File: config.mk
export PLATFORM = ihp-sg13g2
export DESIGN_NAME = rv32_mem_arbiter
export DESIGN_NICKNAME = d
export VERILOG_FILES = /design/src/rtl/rv32_mem_arbiter.sv
export SDC_FILE = /design/constraint.sdc
export NUM_CORES = 1
export LEC_CHECK = 0
export ABC_AREA = 1
export BUFFER_PORTS_ARGS = -buffer_cell sg13g2_buf_2
export CORE_MARGIN = 18
export CORE_UTILIZATION = 45
export DETAILED_ROUTE_END_ITERATION = 7
export HOLD_SLACK_MARGIN = 0.03
export PLACE_DENSITY_LB_ADDON = 0.15
export SLEW_MARGIN = 20
export SYNTH_ARGS = -nofsm -noshare
export SYNTH_HDL_FRONTEND = slang
export SYNTH_SLANG_ARGS = --single-unit
File: constraint.sdc
create_clock -name clk -period 0.9 [get_ports clk]
set_input_delay 0.135 -clock clk [delete_from_list [all_inputs] [get_ports clk]]
set_output_delay 0.135 -clock clk [all_outputs]
set_load 0.005 [all_outputs]
File: src/rtl/rv32_mem_arbiter.sv
// Shares one single-ported memory bus between fetch and mem stages.
// Data wins ties unless fetch has been starved STARVE_LIMIT times.
module rv32_mem_arbiter #(
    parameter int unsigned STARVE_LIMIT = 4
) (
    input  logic        clk,
    input  logic        rst_n,
    input  logic        instr_valid_in,
    input  logic [31:0] instr_address_in,
    output logic        instr_ready_out,
    output logic [31:0] instr_read_value_out,
    input  logic        data_valid_in,
    input  logic        data_write_en_in,
    input  logic [31:0] data_address_in,
    input  logic [31:0] data_write_value_in,
    input  logic [3:0]  data_write_mask_in,
    output logic        data_ready_out,
    output logic [31:0] data_read_value_out,
    output logic        mem_valid_out,
    output logic [31:0] mem_address_out,
    output logic        mem_write_en_out,
    output logic [31:0] mem_write_value_out,
    output logic [3:0]  mem_write_mask_out,
    input  logic        mem_ready_in,
    input  logic [31:0] mem_read_value_in
);

    localparam int unsigned CW = $clog2(STARVE_LIMIT + 1);
    localparam logic [CW-1:0] LIMIT = CW'(STARVE_LIMIT);

    typedef enum logic [1:0] {
        IDLE,
        BUSY_I,
        BUSY_D,
        DONE
    } state_e;

    state_e      state_q, state_d;
    logic [CW-1:0] starve_q, starve_d;
    logic        mem_valid_q, mem_valid_d;
    logic [31:0] mem_addr_q, mem_addr_d;
    logic        mem_we_q, mem_we_d;
    logic [31:0] mem_wdata_q, mem_wdata_d;
    logic [3:0]  mem_mask_q, mem_mask_d;
    logic        instr_ready_q, instr_ready_d;
    logic        data_ready_q, data_ready_d;
    logic [31:0] instr_rdata_q, instr_rdata_d;
    logic [31:0] data_rdata_q, data_rdata_d;
    logic        grant_instr;

    // Fetch wins only when alone or when its starvation budget is used up
    assign grant_instr = instr_valid_in &&
                         (!data_valid_in || starve_q == LIMIT);

    always_comb begin
        state_d       = state_q;
        starve_d      = starve_q;
        mem_valid_d   = mem_valid_q;
        mem_addr_d    = mem_addr_q;
        mem_we_d      = mem_we_q;
        mem_wdata_d   = mem_wdata_q;
        mem_mask_d    = mem_mask_q;
        instr_ready_d = 1'b0;
        data_ready_d  = 1'b0;
        instr_rdata_d = instr_rdata_q;
        data_rdata_d  = data_rdata_q;
        unique case (state_q)
            IDLE: begin
                if (grant_instr) begin
                    state_d     = BUSY_I;
                    mem_valid_d = 1'b1;
                    mem_addr_d  = instr_address_in;
                    mem_we_d    = 1'b0;
                    mem_wdata_d = 32'h0;
                    mem_mask_d  = 4'h0;
                    starve_d    = '0;
                end else if (data_valid_in) begin
                    state_d     = BUSY_D;
                    mem_valid_d = 1'b1;
                    mem_addr_d  = data_address_in;
                    mem_we_d    = data_write_en_in;
                    mem_wdata_d = data_write_value_in;
                    mem_mask_d  = data_write_mask_in;
                    if (instr_valid_in && starve_q != LIMIT) begin
                        starve_d = starve_q + 1'b1;
                    end
                end
            end
            BUSY_I: begin
                if (mem_ready_in) begin
                    state_d       = DONE;
                    mem_valid_d   = 1'b0;
                    instr_ready_d = 1'b1;
                    instr_rdata_d = mem_read_value_in;
                end
            end
            BUSY_D: begin
                if (mem_ready_in) begin
                    state_d      = DONE;
                    mem_valid_d  = 1'b0;
                    data_ready_d = 1'b1;
                    if (!mem_we_q) begin
                        data_rdata_d = mem_read_value_in;
                    end
                end
            end
            DONE: begin
                state_d = IDLE;
            end
            default: begin
                state_d = IDLE;
            end
        endcase
    end

    always_ff @(posedge clk or negedge rst_n) begin
        if (!rst_n) begin
            state_q       <= IDLE;
            starve_q      <= '0;
            mem_valid_q   <= 1'b0;
            mem_addr_q    <= 32'h0;
            mem_we_q      <= 1'b0;
            mem_wdata_q   <= 32'h0;
            mem_mask_q    <= 4'h0;
            instr_ready_q <= 1'b0;
            data_ready_q  <= 1'b0;
            instr_rdata_q <= 32'h0;
            data_rdata_q  <= 32'h0;
        end else begin
            state_q       <= state_d;
            starve_q      <= starve_d;
            mem_valid_q   <= mem_valid_d;
            mem_addr_q    <= mem_addr_d;
            mem_we_q      <= mem_we_d;
            mem_wdata_q   <= mem_wdata_d;
            mem_mask_q    <= mem_mask_d;
            instr_ready_q <= instr_ready_d;
            data_ready_q  <= data_ready_d;
            instr_rdata_q <= instr_rdata_d;
            data_rdata_q  <= data_rdata_d;
        end
    end

    assign mem_valid_out        = mem_valid_q;
    assign mem_address_out      = mem_addr_q;
    assign mem_write_en_out     = mem_we_q;
    assign mem_write_value_out  = mem_wdata_q;
    assign mem_write_mask_out   = mem_mask_q;
    assign instr_ready_out      = instr_ready_q;
    assign data_ready_out       = data_ready_q;
    assign instr_read_value_out = instr_rdata_q;
    assign data_read_value_out  = data_rdata_q;

endmodule
==> results of run 1 <==
-- repair_timing --
item | in CTS | in global routing
hold buffers | 97 | 0
setup buffers | 6 | 12
gates resized for setup | 26 | 61
cloned | 0 | 0
endpoints found under the hold margin | 129 | 0
pin swaps | 22 | 44
endpoints found under the setup margin | 106 | 114
-- layout by cell type, fill, tap and decap left out --
cell type	n
sg13g2_buf_4	5
sg13g2_buf_1	51
sg13g2_buf_2	307
sg13g2_inv_1	151
sg13g2_nor2_1	3
sg13g2_dlygate4sd3_1	97
sg13g2_inv_2	2
sg13g2_buf_8	63
sg13g2_a21oi_1	1
sg13g2_nand3_1	103
sg13g2_nor2b_2	1
sg13g2_o21ai_1	105
sg13g2_buf_16	35
sg13g2_xor2_1	1
sg13g2_dfrbpq_1	139
sg13g2_xnor2_1	1
sg13g2_nand2_1	150
sg13g2_nor3_2	1
sg13g2_inv_8	1
sg13g2_nand2b_1	1
sg13g2_nand3b_1	1
sg13g2_nand2_2	18
sg13g2_dfrbpq_2	2
sg13g2_nor2_2	4
-- per-layer routing --
| metal | global-route usage (%) | vias to the layer above | share of wire, % |
|---|---|---|---|
| Metal5 | 0 | - | 0 |
| Metal4 | 0.253 | 0 | 2.4 |
| Metal3 | 15.8 | 124 | 42 |
| Metal2 | 26.2 | 2830 | 55 |
| Metal1 | - | 3389 | - |
-- flip-flops by register name, summed over array words and instances, names as in the netlist --
| register | cells |
|---|---|
| instr_read_value_out | 32 |
| mem_valid_out | 1 |
| data_read_value_out | 32 |
| mem_write_mask_out | 4 |
| data_ready_out | 1 |
| mem_address_out | 32 |
| state_q | 2 |
| starve_q | 3 |
| mem_write_en_out | 1 |
| mem_write_value_out | 32 |
| instr_ready_out | 1 |
-- kinds of logic after synthesis --
kind of cell,synth area share [%]
buf+inv,12.3
flops,59.5
compound gates,8.28
xor+xnor,0.250
simple gates,19.6
-- power groups by stage --
stage	registers, mW	clock network, mW	logic (mW)
after detailed placement	13.4	0	6.89
final	13.4	7.57	8.47
after global routing	13.7	7.94	9.24
after CTS	13.4	7.62	7.46
after floorplan	13.4	0	3.06
after global placement	13.4	0	6.77
-- metrics by stage --
stage / setup TNS, ns / setup WS, ns / power (mW)
after floorplan: 0 / 0.0618 / 16.4
after global placement: -4.89 / -0.0886 / 20.2
after detailed placement: -4.69 / -0.0925 / 20.3
after CTS: -0.630 / -0.0309 / 28.5
after global routing: -9.29 / -0.123 / 30.8
final: -1.18 / -0.0616 / 29.5
-- layout make-up --
cell class              instances  area share, %
clock inverters                13          0.373
multi-input cells             390           17.5
repair buffers                509           33.6
inverters                     141           4.13
flip-flops and latches        141           36.4
clock buffers                  49           7.93
-- worst max-delay path, stage by stage, from the launching register on --
cell	delay, ns
sg13g2_dfrbpq_2	0.19
sg13g2_nor2_2	0.08
sg13g2_o21ai_1	0.07
sg13g2_buf_2	0.11
sg13g2_inv_8	0.07
sg13g2_buf_16	0.09
sg13g2_buf_16	0.07
sg13g2_nand3_1	0.09
sg13g2_o21ai_1	0.07
-- final timing paths --
path / from / end / slack, ns / depth (start not counted)
worst min-delay path: data_address_in[10] / mem_address_out[10] / 0.04 / 5
worst max-delay path: state_q[0] / mem_write_value_out[16] / -0.06 / 8
worst max register to register: state_q[0] / mem_write_value_out[16] / -0.06 / 8
worst min register to register: data_read_value_out[26] / data_read_value_out[26] / 0.28 / 2
max in group asynchronous: rst_n / mem_write_value_out[18] / 0.46 / 3
min in group asynchronous: rst_n / mem_write_value_out[9] / 0.16 / 2
==> metrics list, run 1 <==
- Antenna fix cells: 0
* Kind of path behind the tightest hold check: primary input to register
* Number of global-route vias before repair: 6555
- In the synthesized netlist, the cells that appear most often are sg13g2_nand2_1 (166), sg13g2_dfrbpq_1 (141), sg13g2_inv_1 (139), sg13g2_o21ai_1 (105), sg13g2_nand3_1 (103).
- At the pin with the least slew margin, the transition time is 0.212 ns.
- The finished layout holds 1243 standard cells, fillers aside.
- After layout, the worst setup slack is -0.0616 ns.
* Number of core rows: 42
* Remaining DRCs: 0
* Setup Viol. Count Final: 63
- Pins over their fanout limit: 1
- TritonCTS built the clock tree.
- The final critical path takes up 107% of the cycle.
- After synthesis, the largest area contributor takes up 59.5% of total cell area.
- Number of buffers between clock root and the deepest sink: 3
* Power per Cell Area: 1550 nW/um2
* Standby leakage power: 616 nW
* Top-count cell post-synth: sg13g2_nand2_1
- Summing all placed instances gives a cell area of 14900 um2.
* CP max FO: 8
- Router iterations before antenna repair: 5
- Die area: 38700 um2
* Total length of routed Metal4 wires: 736 um
- Number of placed instances with taps included: 1068
- During placement, the flow inserted port buffers numbering 273.
- Utilization after layout: 74.6%
- Wires add up to 31100 um.
* Post-Synthesis Net Count: 854
- Summing all flip-flop and latch instances after layout gives 6910 um2.
- The multi-input combinational cells in the finished layout cover a total of 3330 um2.
- After layout, the minimum clock period comes to 0.962 ns.
- Net switching is 23.5% of the power.
- Switch Pwr: 6.94 mW
- Counting every instance in the synthesized netlist gives 716.
- The number of different library cells used by synthesis comes to 22.
- In the final routing, the length of wire on Metal2 measures 17200 um.
- Clock-pin slew was measured on the worst setup and hold paths at 0.03 ns.
- Across the run, the number of max-cap violations was 0.
* Top flip-flop cell by instance count after synthesis: sg13g2_dfrbpq_1
* Arrival @ worst endpoint: 1.19 ns
- Sequential cells were found to cover 59.5% of the synthesized design area.
- The initial utilization of the core area, before any placement, comes to 45.6%.
- Worst IR Drop VDD: 62.5 mV
- Result of the run: finished, violations left
- The net count of the finished layout is 1370.
- Setup repair after global routing could not meet its margin everywhere.
- For the worst-skew pair, the clock arrives at the later sink with an insertion delay of 0.37 ns.
- For this block, the via count after detailed routing is 6343.
- In this run, flip-flops and latches consume 45.6% of the power.
- The worst pin sits at a relative slew slack of 91.5%.
- Final hold violations: 0
- The HPWL after detailed placement is 22000 um.
- RePlAce Congestion: 0.596
* Filler instances: 1031
- Area overhead of the layout relative to synthesis: 63.5%
- Startpoint type of the worst setup path: register
- Number of register bits inferred by synthesis: 141
- Total core area: 25500 um2
- Buffers inserted during clock tree synthesis total 49.
- The H-tree generated during clock tree synthesis spans 5 levels.
* Class of the most critical setup path: register to register
- ANT nets after route: 0
- During I/O placement, the number of pins put on the boundary was 274.
* Cell taking the most area after synthesis: sg13g2_dfrbpq_1
- The number of pins with negative max-slew slack in the final report was 0.
* Wire length of the first global-routing pass: 45300 um
- Internal power: 22.5 mW
- Across the placement rows, the number of tap cells is 0.
- Largest net degree at the start of global routing: 17
- Metal3 wirelength from detailed routing: 13100 um
- After detailed routing, the average wire length per cell comes to 25.0 um.
* Clock sink count: 141
* Width of the die: 197 um
* Fraction of layout instances using a drive strength above 1: 35.3%
* Yosys warnings: 1
* Failing checks: fanout limit, setup timing
- The die is 197 um tall.
- Top cells by area, synth: sg13g2_dfrbpq_1 (60%), sg13g2_nand2_1 (10%), sg13g2_o21ai_1 (8.2%), sg13g2_nand3_1 (8.0%), sg13g2_inv_1 (6.5%)
- Cell area after synthesis: 11600 um2
* Grt total ovfl: 0
* Total global-route track usage: 10.3%
- The first routing iteration left 296 violations.
- Clock power frac: 25.7%
- Initial antenna violation count: 0
- Dividing the detail-routed via count by the number of cells gives 5.10.
- Clock tree skew after final layout: 0.00996 ns
- Part of the power in combinational logic: 28.7%
- The average instance in the mapped netlist occupies 16.2 um2.
- Clock Root Buffer: sg13g2_buf_8
- STA classifies the critical path endpoint as a register.
* FMAX: 1040 MHz
- Required time at the worst-slack endpoint: 1.13 ns
- Worst slack on hold paths: 0.0396 ns
- Final std cell area, no fill: 19000 um2
Power figures use the tool's default switching activity.
==> inputs of run 2 (changes only) <==
CAP_MARGIN = 20   (was not set)
CORE_UTILIZATION = 50   (was 45)
clock period = 1 ns   (was 0.9 ns; I/O delays follow)
==> run 2 against run 1 <==
The run still ends with fanout limit, setup timing unresolved. Routed wire length increased by 7.8%. Largest cell class unchanged. Total power decreased by 13%. Clock-buffer cell count unchanged.
==> metrics list, run 2 (same netlist as run 1, synthesis figures left out) <==
- The flow ran to the end, but the final reports show violations.
* Failing checks: fanout limit, setup timing
* ANT nets after route: 0 (unchanged)
* Number of buffers between clock root and the deepest sink: 3 (unchanged)
- Relative slew margins: 89.3% (-2.3 points)
* Clock tree skew after final layout: 0.0134 ns (+0.00340 ns)
- The max-capacitance violation count came to 0 (unchanged).
* Final HPWL DP: 21900 um (-0.51%)
- Die area: 35500 um2 (-8.2%)
- The time the worst path needs with I/O delays and setup was 1.04 ns (+0.0833 ns).
* Top library cells by usage in the layout, fill and taps aside: sg13g2_buf_2 (299), sg13g2_nand2_1 (165), sg13g2_inv_1 (152)
- RSZ-0062 raised after global routing: yes
* Slew @ Worst Pin: 0.268 ns (+0.0565 ns)
- Router iterations before antenna repair: 4 (-1)
- The fraction of final layout cells with drive strength greater than 1 came to 32.4% (-3.0 points).
* Arrival @ worst endpoint: 1.28 ns (+0.09 ns)
* Clock network latency to the later pin of the worst-skew pair: 0.37 ns (about the same)
* Ordered list of cells on the worst path: nor2_2 > o21ai_1 > buf_2 > inv_8 > buf_16 > buf_16 > buf_1 > nand3_1 > o21ai_1
* Tap cells: 0 (unchanged)
- Sum of routed wire length over all layers: 33500 um (+7.8%)
* Boundary Pins: 274 (unchanged)
- CTS tree: built
* Filler instances: 908 (-12%)
* Total number of vias: 6631 (+4.5%)
* Kind of path behind the tightest hold check: primary input to register
- The worst setup path is launched from a register.
- Total global-route track usage: 12.3% (+2.0 points)
* Required time at the worst-slack endpoint: 1.23 ns (+0.10 ns)
* FMAX: 957 MHz (-8.0%)
- The critical path in this run is classified as register to register.
- Initial antenna violation count: 0 (unchanged)
- The buffering stage count on the worst path with inverters included came to 5 (+1).
- The area of the core was 22900 um2 (-9.9%).
- Number of buffers added by the clock tree synthesis step: 49 (unchanged)
- Remaining DRCs: 0 (unchanged)
* Clock slew seen by the registers of the worst setup and hold paths: 0.02 ns (about the same)
- Tracing the worst setup path back leads to its startpoint at state_q[1].
- The maximum fanout encountered on the critical timing path is 8 (unchanged).
- The post-route clock period utilization came to 104% (-2.4 points).
* Power per Cell Area: 1440 nW/um2 (-7.5%)
- The effective utilization at floorplan came to 50.6% (+5.0 points).
- Grt total ovfl: 0 (unchanged)
* Kind of capture point of the worst setup path: register
- The number of port buffers came to 273 (unchanged).
* Final hold violations: 0 (unchanged)
- Standby leakage power: 495 nW (-20%)
- The y dimension of the die came to 188 um (-4.2%).
- Setup Viol. Count Final: 3 (-95%)
- The area growth from synthesis to layout is 54.3%.
- Delay of the slowest cell on the worst path: 0.19 ns (about the same)
- The diode insertion count for antenna repair was 0 (unchanged).
- Path length in cells of the critical path: 9 (+1)
* Min setup slack post-route: -0.0449 ns (+0.0167 ns)
- Number of cells traversed by the worst register-to-register path: 9 (+1)
* Final Power: 25.7 mW (-13%)
- The floorplan die width was 188 um (-4.2%).
- Number of global-route vias before repair: 6636 (+1.2%)
- Wire length of the first global-routing pass: 49600 um (+9.6%)
- In this run the most critical hold path is launched from data_address_in[15].
- The via density per instance was 5.43 (+6.4%).
- In this run the critical register-to-register path is launched from state_q[1].
* Largest net degree at the start of global routing: 17 (unchanged)
- Number of core rows: 40 (-4.8%)
* Max-slew violation total from the final report: 0 (unchanged)
- The number of cells on the worst hold path is 5 (unchanged).
* Clock sink count: 141 (unchanged)
- The H-tree depth reported by CTS is 5 (unchanged).
- The routability congestion estimate from global placement is 0.608 (+1.9%).
- The worst-case hold slack is 0.0397 ns (+0.0000646 ns).
- Most common library cell in the layout ignoring fill and taps: sg13g2_buf_2
- For this design, the slowest cell found on the critical path is sg13g2_dfrbpq_2.
- The average wire per standard cell was 27.4 um (+9.7%).
- Pins over their fanout limit: 1 (unchanged)
- Category of cells accounting for the largest share of critical-path delay: buffers and inverters
- The initial detailed-routing violation count was 425 (+44%).
- Worst IR Drop VDD: 20.5 mV (-67%)
- CTS placed an instance of sg13g2_buf_8 at the clock tree root.
* Final net count: 1348 (-1.6%)
==> run 2: changes by cell type in the layout (fill, tap and decap cells not counted), moves of 5 or more <==
cell | before | now
sg13g2_buf_1 | 51 | 67
sg13g2_buf_16 | 35 | 18
sg13g2_buf_2 | 307 | 299
sg13g2_buf_4 | 5 | 10
sg13g2_buf_8 | 63 | 55
sg13g2_dlygate4sd3_1 | 97 | 86
sg13g2_nand2_1 | 150 | 165
sg13g2_nand2_2 | 18 | 3
==> run 2: routing by layer <==
metal | vias up | track usage, % | routed length [um]
Metal5 | - | 0 | 0
Metal3 | 191 | 18.0 | 13900
Metal4 | 0 | 0.175 | 1170
Metal1 | 3346 | - | -
Metal2 | 3094 | 32.8 | 18400
==> run 2: report_power, final <==
part | internal (mW) | switching [mW]
sequential | 11.2 | 0.920
combinational | 3.36 | 3.33
clock | 4.78 | 2.13
total | 19.4 | 6.38
==> run 2: worst register-to-register path, delay by kind of cell, from the launching register on <==
family | cells | stage delay (ns)
AO/OA/AOI/OAI | 2 | 0.13
buffers and inverters | 5 | 0.41
flip-flops | 1 | 0.19
AND/OR/NAND/NOR | 2 | 0.18
==> run 2: path summary, 6_finish.rpt <==
path | endpoint | slack [ns]
max in group asynchronous | mem_write_value_out[0] | 0.61
hold / removal | mem_address_out[15] | 0.04
setup / recovery | mem_write_value_out[5] | -0.04
setup reg to reg | mem_write_value_out[5] | -0.04
min in group asynchronous | data_read_value_out[30] | 0.06
hold reg to reg | instr_read_value_out[20] | 0.29
==> run 2: final cells by class <==
type,count,area (um2),share of cell area [%]
flip-flops and latches,141,6910,38.6
inverters,141,782,4.37
repair buffers,487,5370,30.0
multi-input cells,390,3270,18.3
clock inverters,13,70.8,0.395
clock buffers,49,1500,8.40
==> run 2: repair_timing <==
item / 4_1_cts / 5_1_grt
gates resized for setup: 2 / 21
hold buffers: 87 / 0
setup buffers: 0 / 7
pin swaps: 1 / 26
setup endpoints to repair: 4 / 79
gates cloned: 0 / 0
hold endpoints to repair: 119 / 0
==> run 2: through the flow <==
stage	setup TNS (ns)	instance area (um2)	util (%)	setup slack, ns	std cells
global placement	0	14800	64.4	0.0203	1067
CTS	0	17800	77.5	0.00390	1216
finish	-0.0609	17900	78.1	-0.0449	1221
detailed placement	-0.216	14800	64.4	-0.0337	1067
floorplan	0	11600	-	0.162	716
global route	-1.36	17900	78.1	-0.0884	1221
